[src/rtl/frame_pixel_scanner.sv]
// frame_pixel_scanner
// Raster-scan driver for the renderer chain and write side of the VGA adapter.
// It sweeps x/y across the screen, carries each issued coordinate through a
// delay line that matches the renderer (sprite ROM) latency, and presents the
// re-aligned pixel on the plot/vgaX/vgaY/vgaColor write port. After each frame
// it drains the delay line, then raises frameClk for FRAME_HOLD cycles and
// bumps frameCount.
//
// Ports:
//   clk        system clock, all logic on posedge
//   resetn     asynchronous active-low reset
//   enable     level, high lets SCAN issue a new pixel each cycle
//   color      renderer colour for the coordinate issued PIXEL_LATENCY cycles ago
//   x, y       current scan coordinate driven into the renderers
//   plot       VGA write strobe, one cycle per pixel
//   vgaX, vgaY coordinate of the pixel being written
//   vgaColor   colour of the pixel being written (passthrough of color)
//   frameClk   high during vertical blank
//   frameCount completed-frame counter, wraps modulo 2^16

module frame_pixel_scanner #(
  parameter int SCREEN_W      = 160,
  parameter int SCREEN_H      = 120,
  parameter int PIXEL_LATENCY = 2,
  parameter int FRAME_HOLD    = 4
) (
  input  logic        clk,
  input  logic        resetn,
  input  logic        enable,
  input  logic [2:0]  color,
  output logic [7:0]  x,
  output logic [7:0]  y,
  output logic        plot,
  output logic [7:0]  vgaX,
  output logic [7:0]  vgaY,
  output logic [2:0]  vgaColor,
  output logic        frameClk,
  output logic [15:0] frameCount
);

  localparam logic [7:0] X_LAST = 8'(SCREEN_W - 1);
  localparam logic [7:0] Y_LAST = 8'(SCREEN_H - 1);

  // The phase counter times both FLUSH and VBLANK, so size it for the longer one.
  localparam int PHASE_MAX = (PIXEL_LATENCY > FRAME_HOLD) ? PIXEL_LATENCY : FRAME_HOLD;
  localparam int CNT_W     = (PHASE_MAX > 1) ? $clog2(PHASE_MAX) : 1;
  localparam logic [CNT_W-1:0] FLUSH_LAST = CNT_W'(PIXEL_LATENCY - 1);
  localparam logic [CNT_W-1:0] HOLD_LAST  = CNT_W'(FRAME_HOLD - 1);

  typedef enum logic [1:0] {
    SCAN,
    FLUSH,
    VBLANK
  } stateT;

  stateT                    state;
  logic [CNT_W-1:0]         phaseCnt;
  logic                     issue;
  logic [PIXEL_LATENCY-1:0] validPipe;
  logic [7:0]               xPipe [PIXEL_LATENCY];
  logic [7:0]               yPipe [PIXEL_LATENCY];

  assign issue = (state == SCAN) && enable;

  // Scan sequencer: walks x/y in raster order while enabled, then spends
  // PIXEL_LATENCY cycles letting the last pixels drain before vertical blank.
  // x/y are already parked at 0 when the last pixel is issued, so FLUSH and
  // VBLANK never need to touch them.
  always_ff @(posedge clk or negedge resetn) begin
    if (!resetn) begin
      state      <= SCAN;
      phaseCnt   <= '0;
      x          <= 8'd0;
      y          <= 8'd0;
      frameClk   <= 1'b0;
      frameCount <= 16'd0;
    end else begin
      case (state)
        SCAN: begin
          if (enable) begin
            if (x == X_LAST) begin
              x <= 8'd0;
              if (y == Y_LAST) begin
                y        <= 8'd0;
                state    <= FLUSH;
                phaseCnt <= '0;
              end else begin
                y <= y + 8'd1;
              end
            end else begin
              x <= x + 8'd1;
            end
          end
        end
        FLUSH: begin
          if (phaseCnt == FLUSH_LAST) begin
            state      <= VBLANK;
            phaseCnt   <= '0;
            frameClk   <= 1'b1;
            frameCount <= frameCount + 16'd1;
          end else begin
            phaseCnt <= phaseCnt + 1'b1;
          end
        end
        VBLANK: begin
          if (phaseCnt == HOLD_LAST) begin
            state    <= SCAN;
            phaseCnt <= '0;
            frameClk <= 1'b0;
          end else begin
            phaseCnt <= phaseCnt + 1'b1;
          end
        end
        default: begin
          state    <= SCAN;
          phaseCnt <= '0;
          frameClk <= 1'b0;
        end
      endcase
    end
  end

  // Coordinate delay line: free-running shift register that never stalls, so
  // pixels already in flight keep draining while the scan is paused.
  always_ff @(posedge clk or negedge resetn) begin
    if (!resetn) begin
      validPipe <= '0;
      for (int i = 0; i < PIXEL_LATENCY; i++) begin
        xPipe[i] <= 8'd0;
        yPipe[i] <= 8'd0;
      end
    end else begin
      validPipe[0] <= issue;
      xPipe[0]     <= x;
      yPipe[0]     <= y;
      for (int i = 1; i < PIXEL_LATENCY; i++) begin
        validPipe[i] <= validPipe[i-1];
        xPipe[i]     <= xPipe[i-1];
        yPipe[i]     <= yPipe[i-1];
      end
    end
  end

  assign plot     = validPipe[PIXEL_LATENCY-1];
  assign vgaX     = xPipe[PIXEL_LATENCY-1];
  assign vgaY     = yPipe[PIXEL_LATENCY-1];
  assign vgaColor = color;

endmodule

[config.mk]
export PLATFORM = ihp-sg13g2
export DESIGN_NAME = frame_pixel_scanner
export DESIGN_NICKNAME = d
export VERILOG_FILES = /design/src/rtl/frame_pixel_scanner.sv
export SDC_FILE = /design/constraint.sdc
export NUM_CORES = 1
export LEC_CHECK = 0
export BUFFER_PORTS_ARGS = -buffer_cell sg13g2_buf_2
export CAP_MARGIN = 5
export CORE_ASPECT_RATIO = 1.2
export CORE_MARGIN = 17
export CORE_UTILIZATION = 35
export CTS_CLUSTER_DIAMETER = 150
export DETAILED_ROUTE_END_ITERATION = 8
export GPL_TIMING_DRIVEN = 0
export SYNTH_ARGS = -nofsm -noshare
export SYNTH_HDL_FRONTEND = slang
export SYNTH_SLANG_ARGS = --single-unit
[constraint.sdc]
create_clock -name clk -period 1.3 [get_ports clk]
set_input_delay 0.13 -clock clk [delete_from_list [all_inputs] [get_ports clk]]
set_output_delay 0.13 -clock clk [all_outputs]
set_load 0.05 [all_outputs]
==> results.json, run 1 <==
{
  "fin_crit_ns": 1.23,
  "wl_metal2_um": 4640,
  "syn_nets": 226,
  "ys_types": 31,
  "track_usage_pct": 4.86,
  "utilization_pct": 43.9,
  "rr_startpoint": "state[1]$_DFFE_PN0P_",
  "antenna_found_initial": 0,
  "clock_path_buffers": 2,
  "worstRegToRegCells": 6,
  "power_density_mw_per_mm2": 976,
  "cp.required_ns": 1.51,
  "syn-cell-area_mm2": 0.00504,
  "grt_pass1_wl_um": 12300,
  "vias": 1756,
  "final.setup_skew_ns": 0.00505,
  "outcome": "finished with violations",
  "fp-row-count": 34,
  "drc": 0,
  "wl_per_cell_um": 24.5,
  "fillers": 835,
  "endpoint_kind": "flip-flop",
  "io-pin-count": 59,
  "switching_share_pct": 22.3,
  "regToRegEndpoint": "frameCount[10]$_DFFE_PN0P_",
  "r2r_slack_ns": 0.07,
  "pwr-share-comb_pct": 15.0,
  "ys_ff_latch": 71,
  "initial_core_util_pct": 36.0,
  "core_area_mm2": 0.0140,
  "wl_um": 7890,
  "timing.fmax_mhz": 815,
  "n_antenna_cell": 0,
  "place_hpwl_um": 5700,
  "switchingPower_mw": 1.34,
  "top_layer_used": "Metal4",
  "finalSetupViolations": 0,
  "synth_seq_area_share_pct": 69.0,
  "pwr-share-seq_pct": 59.5,
  "drt-pass1-iter-count": 4,
  "place.port_buffers": 55,
  "cp_max_fo": 8,
  "drv_cap": 0,
  "tightest_slew_ns": 0.231,
  "slew_violations": 0,
  "die_area_mm2": 0.0238,
  "area_growth_pct": 22.0,
  "start_kind": "flip-flop",
  "fanout_violations": 1,
  "vias_per_cell": 5.45,
  "cts_tree": "built",
  "routed-wl-metal3_um": 3180,
  "p_clk_share_pct": 25.5,
  "drt_iter0_drc": 60,
  "violations": "fanout limit",
  "syn_area_per_cell_um2": 22.9,
  "h-tree-depth": 4,
  "crit_type": "reg -> reg",
  "wl_metal4_um": 63,
  "netlist_top_cells_area": "dfrbpq_1, xnor2_1, buf_1",
  "placed_cell_area_mm2": 0.00564,
  "die_w_um": 144,
  "max_slew_margin_pct": 90.8,
  "final_common_cell": "dfrbpq_1",
  "syn-instance-count": 220,
  "internal-power_mw": 4.66,
  "grt_pass1_vias": 1873,
  "nNetsFinal": 321,
  "period_share_pct": 94.4,
  "grt_max_degree": 17,
  "fin_area_mm2": 0.00615,
  "yosysTopAreaCellShare_pct": 69.0,
  "root_buffer": "buf_4",
  "synth_largest_area_cell": "dfrbpq_1",
  "hp-class": "in -> async",
  "irDropWorstVdd_v": 0.0113,
  "clk_latency_ns": 0.33,
  "die_h_um": 165,
  "finalSetupTns_ns": 0,
  "gp_congestion": 0.463,
  "drive_above_1_share_pct": 26.7,
  "final-hold-violation-count": 0,
  "cts_num_sinks": 71,
  "drtAntennaViolNets": 0,
  "overflow": 0,
  "worstPathArrival_ns": 1.44,
  "clk_pin_slew_worst_paths_ns": 0.03,
  "ys.flop_type": "dfrbpq_1",
  "cts_buffers": 17,
  "taps": 0,
  "yosysWarnings": 1,
  "final_cell_mix": "dfrbpq_1, buf_2, buf_1",
  "leakage_nw": 524
}
registers in the layout (all words and copies together), names as in the netlist, 8 cells and up:
register / flops
vgaY: 8
vgaX: 8
x: 8
frameCount: 16
yPipe: 8
y: 8
xPipe: 8
final cells by class:
| class | count | area (µm²) | share of cell area, % |
|---|---|---|---|
| repair buffers | 76 | 662 | 10.8 |
| clock buffers | 17 | 392 | 6.37 |
| flip-flops and latches | 71 | 3480 | 56.6 |
| clock inverters | 9 | 49.0 | 0.796 |
| multi-input cells | 123 | 1360 | 22.1 |
| inverters | 4 | 21.8 | 0.354 |
| plain buffers | 22 | 185 | 3.01 |
critical path: stages, from the launching register on:
cell	delay, ns
dfrbpq_1	0.22
nand2b_2	0.16
nor4_2	0.21
buf_8	0.13
buf_2	0.12
nand4_1	0.15
xnor2_1	0.12
what timing repair did:
action,CTS,global route
setup buffers,2,4
endpoints found under the hold margin,1,0
endpoints found under the setup margin,2,5
pin swaps,1,1
resized for setup,1,2
hold buffers,1,0
synthesized netlist by cell type (5+ instances only):
| library cell | instances |
|---|---|
| nand2_1 | 17 |
| nand4_1 | 7 |
| nor2_1 | 8 |
| xnor2_1 | 20 |
| nand3_1 | 10 |
| nand2b_1 | 7 |
| xor2_1 | 6 |
| a21oi_1 | 5 |
| dfrbpq_1 | 71 |
| a21o_1 | 5 |
| o21ai_1 | 10 |
| buf_1 | 19 |
worst max-delay path by stage:
stage,end,from
after floorplan,frameCount[10]$_DFFE_PN0P_,frameCount[1]$_DFFE_PN0P_
after global placement,vgaY[7]$_DFF_PN0_,resetn
after detailed placement,frameCount[10]$_DFFE_PN0P_,state[1]$_DFFE_PN0P_
after CTS,frameCount[10]$_DFFE_PN0P_,frameCount[0]$_DFFE_PN0P_
after global routing,frameCount[10]$_DFFE_PN0P_,state[1]$_DFFE_PN0P_
final,frameCount[10]$_DFFE_PN0P_,state[1]$_DFFE_PN0P_
metal layers:
metal   vias to the layer above  global-route usage (%)
Metal1                      982                       -
Metal2                      758                    12.8
Metal3                       16                    7.23
Metal4                        0                       0
Metal5                        -                       0
through the flow:
step	hold WS, ns	power (mW)	setup slack (ns)	cells
final	0.169	6.00	0.0729	322
after global routing	0.170	6.23	-0.0263	322
after CTS	0.177	6.06	0.00895	318
after detailed placement	0.184	4.52	-0.0361	289
after global placement	0.184	4.49	0.0838	275
after floorplan	0.184	4.21	0.109	220
power by group through the flow:
| stage | logic [mW] | clock network [mW] | registers, mW |
|---|---|---|---|
| 2_1_floorplan | 0.411 | 0 | 3.79 |
| 4_1_cts | 0.917 | 1.57 | 3.58 |
| 3_5_place_dp | 0.913 | 0 | 3.61 |
| 5_1_grt | 0.963 | 1.67 | 3.60 |
| 6_report | 0.899 | 1.53 | 3.57 |
| 3_3_place_gp | 0.881 | 0 | 3.61 |
cell families after synthesis:
group	Yosys count	synth area share (%)
multiplexers	1	0.360
flip-flops	71	69.0
buffers and inverters	26	4.10
AO/OA/AOI/OAI	20	3.96
AND/OR/NAND/NOR	76	15.1
XOR/XNOR	26	7.49
(Power assumes the default switching activity.)
==> run 2, diff against run 1 <==
RECOVER_POWER = 100   (was not set)
==> run 2 against run 1 <==
Cell area is 1.6% lower. Worst setup slack worse by 0.00099 ns. Sequential share of layout area is 0.90 points higher. The run still ends with fanout limit unresolved. Maximum frequency hardly changed. Combinational power is 6.5% lower. Power is 0.99% lower. Die area stayed put. Sequential power hardly changed. Global-route usage stayed put. Clock-buffer cell count stayed put. Worst hold slack better by 0.022 ns.
==> results.json, run 2 (same netlist as run 1, synthesis figures left out) <==
{
  "slew_violations": 0,
  "place_hpwl_um": 5700,
  "drc": 0,
  "pre_cts_slack_ns": -0.0361,
  "final-hold-violation-count": 0,
  "drt_iter0_drc": 58,
  "max_slew_margin_pct": 90.8,
  "place.port_buffers": 55,
  "timing.fmax_mhz": 814,
  "hold-worst-slack_ns": 0.192,
  "irDropWorstVdd_v": 0.00990,
  "n_antenna_cell": 0,
  "wl_um": 7820,
  "fin_area_mm2": 0.00605,
  "root_buffer": "buf_4",
  "io-pin-count": 59,
  "final_common_cell": "buf_1",
  "die_w_um": 144,
  "final.setup_skew_ns": 0.00380,
  "fin_ws_ns": 0.0719,
  "nNetsFinal": 321,
  "violations": "fanout limit",
  "power_density_mw_per_mm2": 982,
  "cp_slowest_cell": "dfrbpq_1",
  "wl_per_cell_um": 24.3,
  "pwr-share-seq_pct": 60.1,
  "grt_max_degree": 17,
  "fanout_violations": 1,
  "drtAntennaViolNets": 0,
  "start_kind": "flip-flop",
  "cp.required_ns": 1.51,
  "h-tree-depth": 4,
  "pwr-share-comb_pct": 14.1,
  "finalSetupViolations": 0,
  "crit_type": "reg -> reg",
  "regMostFlops": "frameCount",
  "clk_latency_ns": 0.33,
  "fp-row-count": 34,
  "switching_share_pct": 22.4,
  "fin_crit_ns": 1.23,
  "outcome": "finished with violations",
  "initial_core_util_pct": 36.0,
  "core_area_mm2": 0.0140,
  "antenna_found_initial": 0,
  "vias": 1755,
  "tightest_slew_ns": 0.231,
  "finalSetupTns_ns": 0,
  "internal-power_mw": 4.61,
  "grt_pass1_vias": 1873,
  "grt_pass1_wl_um": 12300,
  "clock_path_buffers": 2,
  "switchingPower_mw": 1.33,
  "vias_per_cell": 5.45,
  "gp_congestion": 0.463,
  "placed_cell_area_mm2": 0.00564,
  "die_area_mm2": 0.0238,
  "p_clk_share_pct": 25.7,
  "drive_above_1_share_pct": 10.2,
  "drv_cap": 0,
  "largest_reg_flops": 16,
  "overflow": 0,
  "cp_max_fo": 8,
  "endpoint_kind": "flip-flop",
  "cts_buffers": 17,
  "clk_pin_slew_worst_paths_ns": 0.03,
  "period_share_pct": 94.5,
  "die_h_um": 165,
  "area_growth_pct": 20.1,
  "final_cell_mix": "buf_1, dfrbpq_1, xnor2_1",
  "routed-wl-metal3_um": 3150,
  "cts_num_sinks": 71,
  "crit_chain": "nand2b_2 > nor4_2 > buf_8 > buf_2 > nand4_1 > xnor2_1",
  "worstPathArrival_ns": 1.44,
  "max_stage_delay_ns": 0.22,
  "top_layer_used": "Metal4",
  "cts_tree": "built",
  "wl_metal4_um": 50,
  "fillers": 864,
  "taps": 0,
  "wl_metal2_um": 4620,
  "hp-class": "reg -> reg",
  "track_usage_pct": 4.86,
  "drt-pass1-iter-count": 4,
  "leakage_nw": 522
}
## run 2: cell types whose count changed in the layout (fill, tap and decap cells not counted)
cell   previous run  this run
buf_2            57         4
buf_1            38        91
## run 2: metal layers
metal   up-vias  global-route usage, %
Metal5        -                      0
Metal4        0                      0
Metal3       17                   7.23
Metal2      756                   12.8
Metal1      982                      -
## run 2: final cells by class
type	instances	area [µm²]	area share, %
Buffer	22	183	3.03
Multi-Input combinational cell	123	1360	22.5
Clock inverter	9	49.0	0.809
Clock buffer	17	392	6.47
Inverter	4	21.8	0.360
Sequential cell	71	3480	57.5
Timing Repair Buffer	76	568	9.38
## run 2: worst max-delay path: cells and delay by family (launching register included)
kind | cells | cell delay (ns)
flops | 1 | 0.22
xor+xnor | 1 | 0.12
simple gates | 3 | 0.52
buf+inv | 2 | 0.25
## run 2: metrics by stage
step | utilization (%) | total power, mW | instances
final | 43.2 | 5.94 | 322
after global routing | 43.2 | 6.18 | 322
after CTS | 43.7 | 6.06 | 318
after detailed placement | 40.3 | 4.52 | 289
after global placement | 39.6 | 4.49 | 275
after floorplan | - | 4.21 | 220
## run 2: worst paths after layout
check                                startpoint                         end  slack [ns]  cells after the start
setup / recovery           state[1]$_DFFE_PN0P_  frameCount[10]$_DFFE_PN0P_        0.07                      6
max in group asynchronous                resetn         xPipe[10]$_DFF_PN0_        0.54                      4
hold / removal              yPipe[12]$_DFF_PN0_           vgaY[4]$_DFF_PN0_        0.19                      0
hold reg to reg             yPipe[12]$_DFF_PN0_           vgaY[4]$_DFF_PN0_        0.19                      0
setup reg to reg           state[1]$_DFFE_PN0P_  frameCount[10]$_DFFE_PN0P_        0.07                      6
min in group asynchronous                resetn   frameCount[9]$_DFFE_PN0P_        0.22                      2
## run 2: what timing repair did
item,CTS,global route
hold buffers,1,0
setup endpoints to repair,2,5
setup buffers,2,4
endpoints found under the hold margin,1,0
resized for setup,1,2
pin swaps,1,1
## run 2: power groups by stage
stage	clock (mW)	sequential, mW	combinational [mW]
final	1.53	3.57	0.841
after global routing	1.67	3.60	0.909
after CTS	1.57	3.58	0.917
after detailed placement	0	3.61	0.913
after global placement	0	3.61	0.881
after floorplan	0	3.79	0.411
==> run 3, diff against run 2 <==
==> constraint.sdc (replaced) <==
create_clock -name clk -period 1.3 [get_ports clk]
set_input_delay 0.26 -clock clk [delete_from_list [all_inputs] [get_ports clk]]
set_output_delay 0.26 -clock clk [all_outputs]
set_load 0.05 [all_outputs]
==> run 3 against run 2 <==
The run still ends with fanout limit unresolved. Register-to-register slack about the same. Critical path depth unchanged. Clock-buffer cell count is the same. Clock skew rose by 0.00096 ns. Global-route usage is essentially flat. Routed wire length increased by 0.83%. Via count is 0.40% lower. Cell area increased by 1.1%. Final cell count down 0.31%. Critical path type unchanged. Critical endpoint unchanged. Largest power group unchanged.
==> results.json, run 3 (same netlist as run 1, synthesis figures left out) <==
{
  "endpoint_kind": "flip-flop",
  "fin_crit_ns": 1.23,
  "clock_path_buffers": 2,
  "routed-wl-metal3_um": 3180,
  "final_common_cell": "dfrbpq_1",
  "critPathBufInv": 2,
  "crit_type": "reg -> reg",
  "die_h_um": 165,
  "cts_buffers": 17,
  "period_share_pct": 94.4,
  "max_slew_margin_pct": 90.8,
  "drc": 0,
  "wl_um": 7880,
  "overflow": 0,
  "path_delay_family": "simple AND/OR/NAND/NOR gates",
  "cts_tree": "built",
  "final-hold-violation-count": 0,
  "timing.fmax_mhz": 815,
  "place_hpwl_um": 5700,
  "clk_pin_slew_worst_paths_ns": 0.03,
  "track_usage_pct": 4.85,
  "die_w_um": 144,
  "p_clk_share_pct": 25.5,
  "drtAntennaViolNets": 0,
  "slew_violations": 0,
  "irDropWorstVdd_v": 0.0113,
  "antenna_found_initial": 0,
  "placed_cell_area_mm2": 0.00564,
  "grt_max_degree": 17,
  "drv_cap": 0,
  "leakage_nw": 525,
  "h-tree-depth": 4,
  "start_kind": "flip-flop",
  "cp_slowest_cell": "dfrbpq_1",
  "finalSetupTns_ns": 0,
  "finalSetupViolations": 0,
  "crit_chain": "nand2b_2 > nor4_2 > buf_8 > buf_2 > nand4_1 > xnor2_1",
  "drt_iter0_drc": 79,
  "switching_share_pct": 22.3,
  "cp.required_ns": 1.51,
  "fp-row-count": 34,
  "final.setup_skew_ns": 0.00476,
  "wl_metal2_um": 4640,
  "cts_num_sinks": 71,
  "io-pin-count": 59,
  "fin_area_mm2": 0.00612,
  "grt_pass1_wl_um": 12300,
  "outcome": "finished with violations",
  "vias_per_cell": 5.45,
  "tightest_slew_ns": 0.232,
  "hp-class": "in -> reg",
  "taps": 0,
  "vias": 1748,
  "gp_congestion": 0.463,
  "drt-pass1-iter-count": 4,
  "wl_per_cell_um": 24.6,
  "ctsHoldBuffers": 0,
  "internal-power_mw": 4.66,
  "switchingPower_mw": 1.34,
  "regMostFlops": "frameCount",
  "violations": "fanout limit",
  "fin_total_pwr_mw": 6.00,
  "root_buffer": "buf_4",
  "grt_pass1_vias": 1868,
  "pwr-share-seq_pct": 59.6,
  "place.port_buffers": 55,
  "power_density_mw_per_mm2": 980,
  "max_stage_delay_ns": 0.22,
  "pwr-share-comb_pct": 14.9,
  "fanout_violations": 1,
  "die_area_mm2": 0.0238,
  "area_growth_pct": 21.5,
  "worstPathArrival_ns": 1.44,
  "clk_latency_ns": 0.33,
  "initial_core_util_pct": 36.0,
  "largest_reg_flops": 16,
  "nNetsFinal": 320,
  "final_cell_mix": "dfrbpq_1, buf_2, buf_1",
  "utilization_pct": 43.7,
  "n_antenna_cell": 0,
  "wl_metal4_um": 63,
  "cp_max_fo": 8,
  "drive_above_1_share_pct": 24.9,
  "core_area_mm2": 0.0140
}
[run 3: cell count changes in the layout (fill, tap and decap cells not counted), sizes merged]
| cell | change |
|---|---|
| dlygate4sd3 | -1 |
[run 3: power groups by stage]
stage	Clock (mW)	Combinational, mW	Sequential [mW]
finish	1.53	0.895	3.57
global route	1.67	0.959	3.60
CTS	1.57	0.915	3.58
detailed placement	0	0.913	3.61
global placement	0	0.881	3.61
floorplan	0	0.411	3.79
[run 3: area by class of cell]
class / instances / area [µm²]
Timing Repair Buffer: 75 / 637
Inverter: 4 / 21.8
Sequential cell: 71 / 3480
Fill cell: 837 / 7880
Clock buffer: 17 / 392
Multi-Input combinational cell: 123 / 1360
Buffer: 22 / 183
Clock inverter: 9 / 49.0
[run 3: final timing paths]
check / from / end / slack, ns / cells past startpoint
setup reg to reg: state[1]$_DFFE_PN0P_ / frameCount[10]$_DFFE_PN0P_ / 0.07 / 6
max in group asynchronous: resetn / xPipe[10]$_DFF_PN0_ / 0.40 / 4
hold / removal: enable / validPipe[0]$_DFF_PN0_ / 0.14 / 3
hold reg to reg: yPipe[12]$_DFF_PN0_ / vgaY[4]$_DFF_PN0_ / 0.19 / 0
min in group asynchronous: resetn / xPipe[14]$_DFF_PN0_ / 0.35 / 2
setup / recovery: state[1]$_DFFE_PN0P_ / frameCount[10]$_DFFE_PN0P_ / 0.07 / 6
[run 3: worst reg2reg max path, stage delays in order, from the launching register on]
cell	delay (ns)
dfrbpq_1	0.22
nand2b_2	0.16
nor4_2	0.21
buf_8	0.13
buf_2	0.12
nand4_1	0.15
xnor2_1	0.12
[run 3: per-stage QoR]
step | setup slack, ns | hold WS [ns] | cells
after floorplan | 0.109 | 0.184 | 220
after global placement | -0.0462 | 0.184 | 275
after detailed placement | -0.0361 | 0.184 | 289
after CTS | 0.00895 | 0.128 | 317
after global routing | -0.0263 | 0.130 | 321
final | 0.0728 | 0.139 | 321
[run 3: per-layer routing]
layer	vias to the layer above	GRT usage, %	share of wire (%)
Metal5	-	0	0
Metal4	0	0	0.80
Metal3	15	7.23	40
Metal2	753	12.8	59
Metal1	980	-	-
[run 3: what timing repair did]
| item | in CTS | in global routing |
|---|---|---|
| endpoints found under the setup margin | 2 | 5 |
| setup buffers | 2 | 4 |
| pin swaps | 1 | 1 |
| resized for setup | 1 | 2 |
